<file path="src/rtl/rio_link_pkg.sv">
// Shared constants for the N-byte RocketIO link receive controller:
// K-character codes and the one-hot receive state encoding.
package rio_link_pkg;

    localparam logic [7:0] K_SYN = 8'hF7;
    localparam logic [7:0] K_SOP = 8'hFD;
    localparam logic [7:0] K_EOP = 8'hFE;

    localparam int unsigned ST_W = 7;

    typedef enum logic [ST_W-1:0] {
        ST_INIT  = 7'b000_0001,
        ST_SYNC  = 7'b000_0010,
        ST_IDLE  = 7'b000_0100,
        ST_START = 7'b000_1000,
        ST_SOP   = 7'b001_0000,
        ST_DATA  = 7'b010_0000,
        ST_ERROR = 7'b100_0000
    } rx_state_t;

    // States in which the link counts as up
    function automatic logic state_is_up(input rx_state_t s);
        return (s == ST_IDLE) || (s == ST_START) || (s == ST_SOP) || (s == ST_DATA);
    endfunction

endpackage

</file>
<file path="src/rtl/rio_link_rx_init_timer.sv">
// Link stability timer: counts up while enabled, done once bit CNT_BIT is set.
// Saturates at done so a long INIT stay never wraps back to not-done.
module rio_link_rx_init_timer #(
    parameter int unsigned CNT_BIT = 12
) (
    input  logic clk,
    input  logic rst_n,
    input  logic i_inc,
    input  logic i_clr,
    output logic o_done
);

    localparam int unsigned CNT_W = CNT_BIT + 1;

    logic [CNT_W-1:0] r_cnt;

    always_ff @(posedge clk) begin
        if (!rst_n) begin
            r_cnt <= '0;
        end else if (i_clr) begin
            r_cnt <= '0;
        end else if (i_inc && !r_cnt[CNT_BIT]) begin
            r_cnt <= r_cnt + CNT_W'(1);
        end
    end

    assign o_done = r_cnt[CNT_BIT];

endmodule

</file>
<file path="src/rtl/rio_link_rx_ctrl_nb.sv">
// N-byte RocketIO link receive controller: bring-up, SOP/EOP framing, credits, error stats.
// Optional RIO_RX_AUTO_RESYNC_EN: leave ERROR after RESYNC_HOLD quiet cycles and re-init.
module rio_link_rx_ctrl_nb
    import rio_link_pkg::*;
#(
    parameter int unsigned BYTES         = 2,
    parameter int unsigned CREDIT_WIDTH  = 16,
    parameter int unsigned INIT_CNT_BIT  = 12,
    parameter int unsigned MAX_PKT_WORDS = 256,
    parameter int unsigned ERR_CNT_WIDTH = 8,
    parameter int unsigned RESYNC_HOLD   = 64
) (
    input  logic                     clk,
    input  logic                     rst_n,
    input  logic                     i_link_error,
    input  logic [8*BYTES-1:0]       i_rio_rx_data,
    input  logic [BYTES-1:0]         i_rio_rx_isk,
    output logic                     o_link_up,
    output logic                     o_link_sync,
    output logic                     o_link_err,
    output logic [ERR_CNT_WIDTH-1:0] o_err_cnt,
    output logic [CREDIT_WIDTH-1:0]  o_ds_credit,
    output logic                     o_ds_credit_valid,
    output logic                     o_rx_valid,
    output logic                     o_rx_sop,
    output logic                     o_rx_eop,
    output logic                     o_rx_abort,
    output logic [8*BYTES-1:0]       o_rx_data
);

    localparam int unsigned DATA_WIDTH = 8 * BYTES;
    localparam int unsigned WCNT_W     = $clog2(MAX_PKT_WORDS + 1);

    if ((BYTES != 2) && (BYTES != 4)) begin : g_bad_bytes
        $error("BYTES must be 2 or 4");
    end
    if (CREDIT_WIDTH > DATA_WIDTH) begin : g_bad_credit
        $error("CREDIT_WIDTH exceeds the data width");
    end
    if (RESYNC_HOLD == 0) begin : g_bad_hold
        $error("RESYNC_HOLD must be at least 1");
    end

    rx_state_t               r_state;
    rx_state_t               w_next_state;
    logic [DATA_WIDTH-1:0]   r_data_q;
    logic [BYTES-1:0]        r_isk_q;
    logic [WCNT_W-1:0]       r_word_cnt;
    logic                    w_is_syn, w_is_sop, w_is_eop, w_word_last;
    logic                    w_init_done, w_init_inc, w_init_clr, w_resync;

    logic                    r_link_up, r_link_err, r_credit_valid;
    logic                    r_rx_valid, r_rx_sop, r_rx_eop, r_rx_abort;
    logic [ERR_CNT_WIDTH-1:0] r_err_cnt;
    logic [CREDIT_WIDTH-1:0] r_ds_credit;
    logic [DATA_WIDTH-1:0]   r_rx_data;
    logic                    w_link_up, w_link_err, w_err_entry, w_in_pkt, w_credit_valid;
    logic                    w_rx_valid, w_rx_sop, w_rx_eop, w_rx_abort;

    // Framing decisions are made on the registered word so flags line up with o_rx_data
    assign w_is_syn    = r_isk_q[BYTES-1] && (r_data_q[DATA_WIDTH-1 -: 8] == K_SYN);
    assign w_is_sop    = r_isk_q[BYTES-1] && (r_data_q[DATA_WIDTH-1 -: 8] == K_SOP);
    assign w_is_eop    = r_isk_q[BYTES-1] && (r_data_q[DATA_WIDTH-1 -: 8] == K_EOP);
    assign w_word_last = (r_word_cnt + WCNT_W'(1)) == WCNT_W'(MAX_PKT_WORDS);

    assign w_init_inc = (r_state == ST_INIT) && !i_link_error;
    assign w_init_clr = (((r_state == ST_INIT) || (r_state == ST_SYNC)) && i_link_error) || w_resync;

    rio_link_rx_init_timer #(
        .CNT_BIT (INIT_CNT_BIT)
    ) u_init_timer (
        .clk    (clk),
        .rst_n  (rst_n),
        .i_inc  (w_init_inc),
        .i_clr  (w_init_clr),
        .o_done (w_init_done)
    );

`ifdef RIO_RX_AUTO_RESYNC_EN
    localparam int unsigned HOLD_W = $clog2(RESYNC_HOLD + 1);

    logic [HOLD_W-1:0] r_hold_cnt;

    assign w_resync = (r_state == ST_ERROR) && !i_link_error
                      && (r_hold_cnt == HOLD_W'(RESYNC_HOLD - 1));

    // Any link error while holding restarts the quiet period
    always_ff @(posedge clk) begin
        if (!rst_n || (r_state != ST_ERROR) || i_link_error) begin
            r_hold_cnt <= '0;
        end else if (!w_resync) begin
            r_hold_cnt <= r_hold_cnt + HOLD_W'(1);
        end
    end
`else
    assign w_resync = 1'b0;
`endif

    always_ff @(posedge clk) begin
        if (!rst_n) begin
            r_state <= ST_INIT;
        end else begin
            r_state <= w_next_state;
        end
    end

    always_comb begin
        w_next_state = r_state;
        if (r_link_up && i_link_error) begin
            w_next_state = ST_ERROR;
        end else begin
            case (r_state)
                ST_INIT:  if (w_init_done && !i_link_error) w_next_state = ST_SYNC;
                ST_SYNC: begin
                    if (i_link_error)  w_next_state = ST_INIT;
                    else if (w_is_syn) w_next_state = ST_IDLE;
                end
                ST_IDLE:  if (w_is_sop) w_next_state = ST_START;
                ST_START: w_next_state = ST_SOP;
                ST_SOP:   w_next_state = w_is_eop ? ST_IDLE : ST_DATA;
                ST_DATA: begin
                    if (w_is_eop)         w_next_state = ST_IDLE;
                    else if (w_is_sop)    w_next_state = ST_ERROR;
                    else if (w_word_last) w_next_state = ST_ERROR;
                end
                ST_ERROR: if (w_resync) w_next_state = ST_INIT;
                default:  w_next_state = ST_INIT;
            endcase
        end
    end

    // Next values of the registered outputs; a packet word that trips ERROR becomes an abort
    always_comb begin
        w_link_up      = state_is_up(w_next_state);
        w_link_err     = (w_next_state == ST_ERROR);
        w_err_entry    = w_link_err && (r_state != ST_ERROR);
        w_in_pkt       = (r_state == ST_SOP) || (r_state == ST_DATA);
        w_rx_valid     = w_in_pkt && !w_err_entry;
        w_rx_sop       = (r_state == ST_SOP) && !w_err_entry;
        w_rx_eop       = w_in_pkt && w_is_eop && !w_err_entry;
        w_rx_abort     = w_in_pkt && w_err_entry;
        w_credit_valid = (r_state == ST_IDLE) && (r_isk_q == '0);
    end

    always_ff @(posedge clk) begin
        if (!rst_n) begin
            r_data_q       <= '0;
            r_isk_q        <= '0;
            r_word_cnt     <= '0;
            r_link_up      <= 1'b0;
            r_link_err     <= 1'b0;
            r_credit_valid <= 1'b0;
            r_ds_credit    <= '0;
            r_rx_valid     <= 1'b0;
            r_rx_sop       <= 1'b0;
            r_rx_eop       <= 1'b0;
            r_rx_abort     <= 1'b0;
            r_rx_data      <= '0;
            r_err_cnt      <= '0;
        end else begin
            r_data_q       <= i_rio_rx_data;
            r_isk_q        <= i_rio_rx_isk;
            r_link_up      <= w_link_up;
            r_link_err     <= w_link_err;
            r_credit_valid <= w_credit_valid;
            r_rx_valid     <= w_rx_valid;
            r_rx_sop       <= w_rx_sop;
            r_rx_eop       <= w_rx_eop;
            r_rx_abort     <= w_rx_abort;
            r_rx_data      <= r_data_q;
            if (r_state == ST_START) begin
                r_word_cnt <= '0;
            end else if (w_in_pkt) begin
                r_word_cnt <= r_word_cnt + WCNT_W'(1);
            end
            if (w_credit_valid) begin
                r_ds_credit <= r_data_q[CREDIT_WIDTH-1:0];
            end
            if (w_err_entry && (r_err_cnt != '1)) begin
                r_err_cnt <= r_err_cnt + ERR_CNT_WIDTH'(1);
            end
        end
    end

    assign o_link_up         = r_link_up;
    assign o_link_sync       = (r_state == ST_SYNC);
    assign o_link_err        = r_link_err;
    assign o_err_cnt         = r_err_cnt;
    assign o_ds_credit       = r_ds_credit;
    assign o_ds_credit_valid = r_credit_valid;
    assign o_rx_valid        = r_rx_valid;
    assign o_rx_sop          = r_rx_sop;
    assign o_rx_eop          = r_rx_eop;
    assign o_rx_abort        = r_rx_abort;
    assign o_rx_data         = r_rx_data;

endmodule
</file>
<file path="config.mk">
export PLATFORM = asap7
export DESIGN_NAME = rio_link_rx_ctrl_nb
export DESIGN_NICKNAME = d
export VERILOG_FILES = /design/src/rtl/rio_link_pkg.sv /design/src/rtl/rio_link_rx_init_timer.sv /design/src/rtl/rio_link_rx_ctrl_nb.sv
export SDC_FILE = /design/constraint.sdc
export NUM_CORES = 1
export LEC_CHECK = 0
export BUFFER_PORTS_ARGS = -buffer_cell BUFx2_ASAP7_75t_R
export CAP_MARGIN = 20
export CORE_UTILIZATION = 36
export CORNER = TC
export CTS_BUF_LIST = BUFx4_ASAP7_75t_R BUFx8_ASAP7_75t_R BUFx16f_ASAP7_75t_R
export CTS_CLUSTER_DIAMETER = 40
export DETAILED_ROUTE_END_ITERATION = 12
export PLACE_DENSITY_LB_ADDON = 0.12
export SYNTH_ARGS = -nofsm -noshare
export SYNTH_HDL_FRONTEND = slang
export SYNTH_HIERARCHICAL = 1
export SYNTH_MINIMUM_KEEP_SIZE = 0
export SYNTH_SLANG_ARGS = --single-unit
</file>
<file path="constraint.sdc">
# times in ps, capacitances in fF
create_clock -name clk -period 890 [get_ports clk]
set_clock_uncertainty 10 [all_clocks]
set_input_delay 44.5 -clock clk [delete_from_list [all_inputs] [get_ports clk]]
set_output_delay 44.5 -clock clk [all_outputs]
set_load 2 [all_outputs]
</file>
-- Word-level counts from Yosys, hierarchy flattened
Cells that the tools add are included.
- flip-flop bits (word level): 94
- input port bits: 21
- logic and storage cells: 74
- add/subtract/negate cells: 3
- eq/ne operators: 18
- mux-type cells: 10
- bitwise logic cells: 1
- reduce and logical (&&, ||, !) cells: 27
- operators by type and width (kind ; count):
    $mux W7 ; 8
    $pmux W7 S7 ; 1
    $eq A8 B8 Y1 const B ; 3
    $logic_and A1 B1 Y1 ; 16
    $eq A7 B3 Y1 const B ; 2
    $eq A7 B4 Y1 const B ; 2
    $eq A7 B5 Y1 const B ; 2
    $eq A7 B6 Y1 const B ; 2
    $eq A7 B7 Y1 const B ; 2
    $add A13 B1 Y13 const B ; 1
    $add A9 B1 Y9 const B ; 1
    $eq A9 B9 Y1 const B ; 1
    $add A8 B1 Y8 const B ; 1
    $ne A8 B8 Y1 const B ; 1
    $eq A7 B1 Y1 const B ; 1
    $eq A7 B2 Y1 const B ; 1
    $ne A7 B7 Y1 const B ; 1
    $mux W6 ; 1
    $logic_or A1 B1 Y1 ; 5
    $reduce_or A2 Y1 ; 2
    $logic_not A1 Y1 ; 3
    $logic_not A2 Y1 ; 1
    $not A1 Y1 ; 1

-- Depth between registers and ports, before layout
Gate-level depths: netlist of the first run.
- depth in word-level cells: 11
- depth in mapped cells: 9
- gate-level depth less buffers: 8

-- Hierarchy
Netlist of the first run, hierarchy kept.
- modules (own cells, without submodules) (module ; instances ; cells an instance ; area an instance (um^2) ; seq. area each (um^2)):
    rio_link_rx_ctrl_nb ; 1 ; 352 ; 45.737 ; 23.328
    rio_link_rx_init_timer ; 1 ; 66 ; 9.040 ; 3.791

-- Worst setup path before layout of the first run
Ideal clock, no wire load.
- path type: reg2reg
- start: register r_state[2]
- end: register u_init_timer.r_cnt[6]
- data arrival time: 303.0 ps
- required time: 863.3 ps
- setup slack: 560.3 ps
- stages on the path, launching flop included: 9
- cells stage by stage: DFFHQNx1 -> AND5x1 -> AND2x2 -> AND2x2 -> NAND2x2 -> OR3x1 -> BUFx6f -> XOR2x2 -> AND2x2
- elaborated cells on any way between the ends: 7
- classes of those cells: eq/ne: 2; reduce/logical: 5
- RTL lines (item ; line ; text):
    start: declaration ; rio_link_rx_ctrl_nb.sv:44 ; rx_state_t r_state;
    start signal: assignment ; rio_link_rx_ctrl_nb.sv:103 ; r_state <= w_next_state;
    $eq A7 B1 Y1 ; rio_link_rx_ctrl_nb.sv:66 ; assign w_init_inc = (r_state == ST_INIT) && !i_link_error;
    $logic_and A1 B1 Y1 ; rio_link_rx_ctrl_nb.sv:66 ;
    via w_init_inc ; rio_link_rx_ctrl_nb.sv:50 ; logic w_init_done, w_init_inc, w_init_clr, w_resync;
    $logic_and A1 B1 Y1 ; rio_link_rx_init_timer.sv:22 ; end else if (i_inc && !r_cnt[CNT_BIT]) begin
    end signal: assignment ; rio_link_rx_init_timer.sv:23 ; r_cnt <= r_cnt + CNT_W'(1);
    end: declaration ; rio_link_rx_init_timer.sv:15 ; logic [CNT_W-1:0] r_cnt;
The timed path passes the listed nets, and every way through them passes these cells.
A chain may end at the register's enable or synchronous reset.

-- Worst setup path in the final report of the first run
Same ends and word-level chain as after synthesis.

==> results of run 1 <==
path summary, 6_finish.rpt:
path	endpoint	slack, ps	cells after the start	start
max	u_init_timer/r_cnt[6]	527	7	r_state[2]
min	r_state[0]	9	3	i_link_error
max reg2reg	u_init_timer/r_cnt[6]	527	7	r_state[2]
min reg2reg	o_err_cnt[7]	44	1	o_err_cnt[7]
report_power, final:
| group | switching, mW | internal, mW | total (mW) |
|---|---|---|---|
| Sequential | 0.00120 | 0.124 | 0.126 |
| Combinational | 0.00565 | 0.00692 | 0.0126 |
| Clock | 0.0427 | 0.0354 | 0.0782 |
| Total | 0.0496 | 0.167 | 0.216 |
cell usage after synthesis (2+ instances only):
master / instances / share of area (%)
DFFHQNx1: 93 / 50
AO32x1: 3 / 0.64
OA211x2: 18 / 3.8
OA21x2: 8 / 1.5
AND3x2: 2 / 0.37
XOR2x2: 5 / 1.5
NAND2x1: 31 / 5.0
NAND3x1: 2 / 0.59
AOI21x1: 4 / 0.85
BUFx6f: 2 / 0.53
AO22x1: 2 / 0.48
XNOR2x2: 2 / 0.59
OR4x1: 6 / 1.1
AO21x1: 10 / 1.6
OR5x1: 7 / 1.5
AND5x1: 5 / 1.1
OR3x1: 11 / 1.8
AND3x1: 24 / 3.8
OR2x2: 6 / 0.96
NOR2x1: 12 / 1.9
INVx1: 80 / 6.4
AND2x2: 52 / 8.3
BUFx2: 10 / 1.3
AND4x1: 6 / 1.1
OAI21x1: 9 / 1.9
layer usage:
metal	track usage, %	vias to the layer above	share of wire, %
M7	0	-	0
M6	0	0	0
M5	3.33	0	5.8
M4	2.07	49	6.0
M3	11.4	140	47
M2	12.1	1887	41
M1	-	1554	-
area by class of cell:
type,instances,area [sq um],area share (%)
timing repair buffer,105,7.67,11.6
clock buffer,13,1.62,2.45
tap,90,2.62,3.98
sequential,93,27.1,41.1
inverter,80,3.50,5.31
multi-input combinational,231,22.9,34.8
clock inverter,3,0.496,0.752
what timing repair did:
action | 4_1_cts | 5_1_grt
resized for setup | 0 | 0
hold buffers | 36 | 0
hold endpoints to repair | 18 | 0
cell families (layout without fill, tap and decap cells):
group | Yosys count | in the layout | synth area share [%]
buffers and inverters | 94 | 201 | 8.62
AND/OR/NAND/NOR | 169 | 169 | 28.7
AO/OA/AOI/OAI | 55 | 55 | 11.1
flip-flops | 93 | 93 | 49.5
XOR/XNOR | 7 | 7 | 2.05
metrics by stage:
stage	area, sq um	power [mW]	utilization, %	cells
3_5_place_dp	61.2	0.141	41.1	563
6_report	66.0	0.216	44.3	615
2_1_floorplan	54.8	0.138	-	418
3_3_place_gp	61.2	0.141	41.1	563
5_1_grt	66.0	0.222	44.3	615
4_1_cts	66.0	0.218	44.3	615
registers in the layout, summed over array words and instances, names as in the netlist, 2 cells and up:
name,flops
r_state,7
o_rx_data,16
r_isk_q,2
o_ds_credit,16
u_init_timer/r_cnt,13
r_data_q,16
o_err_cnt,8
r_word_cnt,9
worst max-delay path, stage by stage (launching register included):
cell and delay (ps):
DFFHQNx1 78, AND5x1 59, AND2x2 35, AND2x2 26, NAND2x2 17, OR3x1 59, XOR2x2 46, AND2x2 19
==> metrics.cfg, run 1 <==
[run_status]
run_status=finished, final reports clean

[floorplanning]
rows=45
floorplan.core_area_sq_um=149
die_x_um=14.3
die-area_sq_um=205
chipHeight_um=14.3
initial_core_util_pct=36.8
number_of_top_level_design_ports=69

[detailed_routing]
routed_wire_length_per_instance_um=1.55
wl_m4_um=57
detailedRoute.firstPassIterationCount=3
detail_route.wirelength.m2_um=389
num_vias=3630
drt_iter0_markers=42
route.final.wire_length_um=952
drtAntennaViolNets=0
m3WireLength_um=449
vias_per_cell=5.90
post_route_drc_violation_count=0

[sta]
unrepaired_setup_endpoints_after_global_routing=no
timing.final.ws_setup_ps=527
worstMarginPinSlew_ps=231
maxSlewViolCount=0
max-slew-margin-rel_pct=27.7
final_period_minus_worst_setup_slack_ps=363
worst_hold_slack_ps=8.94
post-route-period-util_pct=40.8
maxClockFrequency_ghz=2.76
setup_tns_ps=0
finalSetupViolCount=0
timing.final.hold_violations=0

[logic_synthesis]
synthesis_stage_register_bit_count=93
syn_area_per_cell_sq_um=0.131
synth_top_flop_cell=DFFHQNx1
syn_nets=439
yosysSeqAreaShare_pct=49.5
mappedNetlistArea_sq_um=54.8
netlist-cell-type-count=33
ys_async_sr_fraction_pct=0
syn-instance-count=418
synthesis.yosys.warnings=33

[grt]
track_usage_pct=5.89
pin_count_of_the_biggest_net_entering_global_routing=70
first_pass_grt_wire_length_um=1570
first_global_vias=3629
global_route.overflow_total=0

[clocking]
clk_root_buffer_cell=BUFx4
clk_transition_reported_paths_ps=27
clock_tree_from_tritoncts=done
cts_post_setup_buffers_inserted=0
clock_latency_ps=66
tritoncts.num_buffers=9
clk_path_buf_depth=2
htreeDepth=3
cts.sink_count=93

[layout]
antenna_cells_inserted=0
fraction_of_final_layout_cells_with_drive_strength_greater_than_1_pct=41.5
final_common_cell=BUFx2
layout.nets=541
area_growth_syn_to_layout_pct=20.4
fillCellCount=806
layout.cells.most_common_list=104 x BUFx2, 93 x DFFHQNx1, 80 x INVx1, 52 x AND2x2, 31 x NAND2x1

[critical_path]
worst_ep_required_time_ps=935
critical_path.startpoint_type=flip-flop
path_max_fanout=9
worstSetupPathType=flip-flop to flip-flop
critPathArrivalTime_ps=407
cp-end-kind=flip-flop

[run]
max_cap_viol_count=0

[power_and_ir_drop]
vdd_drop_max_uv=809
leakagePower_nw=61.0
power.density_nw_per_um2=3280

[placement]
gp_congestion=0.526
buffer_ports.inserted=68
dpl.hpwl_um=693
detailedPlace.worstSlack_ps=528

[hold_path]
timing.hold.worst.class=primary input to flip-flop

Note: power is estimated with default switching activity, not from simulation.
==> run 2: changes to the inputs <==
==> constraint.sdc (replaced) <==
# times in ps, capacitances in fF
create_clock -name clk -period 340 [get_ports clk]
set_clock_uncertainty 10 [all_clocks]
set_input_delay 17 -clock clk [delete_from_list [all_inputs] [get_ports clk]]
set_output_delay 17 -clock clk [all_outputs]
set_load 2 [all_outputs]
==> run 2 against run 1 <==
  * Global-route usage hardly changed
  * Sequential cell count unchanged
  * Total power rose to 2.6 times the previous value
  * Wire length grew 0.95%
  * Critical path depth shrank 1
  * Register-to-register slack got worse by 510 ps
  * Via count increased by 4.0%
  * Setup slack worse by 510 ps
  * Critical path type unchanged
  * Critical endpoint is now o_err_cnt[1]
  * Largest cell class unchanged
  * Largest power group unchanged
==> metrics.cfg, run 2 (synthesis results as in run 1) <==
[run_status]
run_status=finished, final reports clean

[detailed_routing]
m3WireLength_um=430
wl_m4_um=67
route.final.wire_length_um=961
drt_iter0_markers=89
detail_route.wirelength.m2_um=410
post_route_drc_violation_count=0
detailedRoute.firstPassIterationCount=4
vias_per_cell=5.79
num_vias=3775
routed_wire_length_per_instance_um=1.47
drtAntennaViolNets=0

[critical_path]
worstSetupPathType=flip-flop to flip-flop
critPathArrivalTime_ps=369
worst_ep_required_time_ps=383
path_max_fanout=11
critical_path.startpoint_type=flip-flop
cp-end-kind=flip-flop

[sta]
finalSetupViolCount=0
maxSlewViolCount=0
max-slew-margin-rel_pct=64.6
worstMarginPinSlew_ps=113
setup_tns_ps=0
maxClockFrequency_ghz=3.07
final_period_minus_worst_setup_slack_ps=326
unrepaired_setup_endpoints_after_global_routing=no
post-route-period-util_pct=95.9
timing.final.hold_violations=0

[clocking]
clk_root_buffer_cell=BUFx4
cts.sink_count=93
tritoncts.num_buffers=9
htreeDepth=3
clock_latency_ps=66
clk_transition_reported_paths_ps=29
cts_post_setup_buffers_inserted=0
clk_path_buf_depth=2
clock_tree_from_tritoncts=done

[power_and_ir_drop]
pwr-share-comb_pct=6.9
netSwitchingFraction_pct=24.2
share_clk_of_total_power_pct=34.5
vdd_drop_max_uv=2340
power.density_nw_per_um2=8120
leakagePower_nw=65.4
power.internal_mw=0.424
pwr-share-seq_pct=58.6
total_switching_power_mw=0.136

[placement]
dpl.hpwl_um=700
placedInstanceArea_sq_um=62.6
gp_congestion=0.556
buffer_ports.inserted=68

[grt]
pin_count_of_the_biggest_net_entering_global_routing=40
first_pass_grt_wire_length_um=1590
first_global_vias=3611
global_route.overflow_total=0
track_usage_pct=5.93

[layout]
final_design_area_no_fill_sq_um=69.0
antenna_cells_inserted=0
layout.nets=579
layout.core_utilization_pct=46.3
final_common_cell=BUFx2
fraction_of_final_layout_cells_with_drive_strength_greater_than_1_pct=45.4
layout.cells.most_common_list=126 x BUFx2, 93 x DFFHQNx1, 80 x INVx1, 52 x AND2x2, 31 x NAND2x1
area_growth_syn_to_layout_pct=25.9

[hold_path]
timing.hold.worst.class=primary input to flip-flop

[floorplanning]
rows=45
die_x_um=14.3
number_of_top_level_design_ports=69
initial_core_util_pct=36.8
chipHeight_um=14.3
die-area_sq_um=205
floorplan.core_area_sq_um=149

[run]
max_cap_viol_count=0

==> run 2: changes by cell type in the layout (fill, tap and decap cells not counted) <==
| cell | previous run | this run |
|---|---|---|
| CKINVDCx5p33 | 1 | 2 |
| INVx2 | 1 | 0 |
| BUFx4 | 11 | 9 |
| INVx6 | 1 | 0 |
| BUFx3 | 1 | 17 |
| BUFx8 | 1 | 0 |
| INVx3 | 0 | 2 |
| BUFx2 | 104 | 126 |
| INVx5 | 0 | 1 |
==> run 2: final cells by class <==
cell class | instances | area (sq um)
fill | 787 | 80.0
sequential | 93 | 27.1
multi-input combinational | 231 | 22.9
timing repair buffer | 143 | 10.7
inverter | 80 | 3.50
tap | 90 | 2.62
clock buffer | 10 | 1.24
clock inverter | 5 | 0.889
==> run 2: what timing repair did <==
action                    CTS  global route
hold buffers               58             0
hold endpoints to repair   27             0
resized for setup           0             0
==> run 2: path summary, 6_finish.rpt <==
path	from	endpoint	slack, ps	cells after the start
worst max register to register	r_word_cnt[1]	o_err_cnt[1]	14	6
worst min register to register	o_err_cnt[7]	o_err_cnt[7]	45	1
worst max-delay path	r_word_cnt[1]	o_err_cnt[1]	14	6
worst min-delay path	i_rio_rx_data[1]	r_data_q[1]	6	5
==> run 2: per-stage QoR <==
stage / power, mW / hold slack (ps) / setup WS, ps / cells
floorplan: 0.361 / 13.0 / 10.3 / 418
global route: 0.578 / 0.511 / 4.64 / 652
finish: 0.560 / 5.70 / 13.8 / 652
global placement: 0.370 / 29.6 / 17.5 / 579
detailed placement: 0.371 / 29.7 / 15.8 / 579
CTS: 0.565 / 2.08 / 14.7 / 652
==> run 2: layer usage <==
layer / track usage, % / up-vias / share of wire, %
M4: 1.98 / 55 / 7.0
M3: 10.7 / 170 / 45
M7: 0 / - / 0
M5: 3.17 / 0 / 5.4
M6: 0 / 0 / 0
M2: 13.4 / 1921 / 43
M1: - / 1629 / -
==> run 2: power by group through the flow <==
stage / Clock (mW) / Sequential (mW) / Combinational [mW]
after floorplan: 0 / 0.342 / 0.0190
after global placement: 0 / 0.342 / 0.0282
after detailed placement: 0 / 0.342 / 0.0282
after CTS: 0.198 / 0.328 / 0.0389
after global routing: 0.208 / 0.329 / 0.0408
final: 0.193 / 0.328 / 0.0385
==> run 2: worst max-delay path, stage by stage (launching register included) <==
cell and delay [ps]:
DFFHQNx1 67, OR5x1 54, OR5x1 56, AOI211x1 26, OA21x2 48, AO21x1 26
AND3x1 24
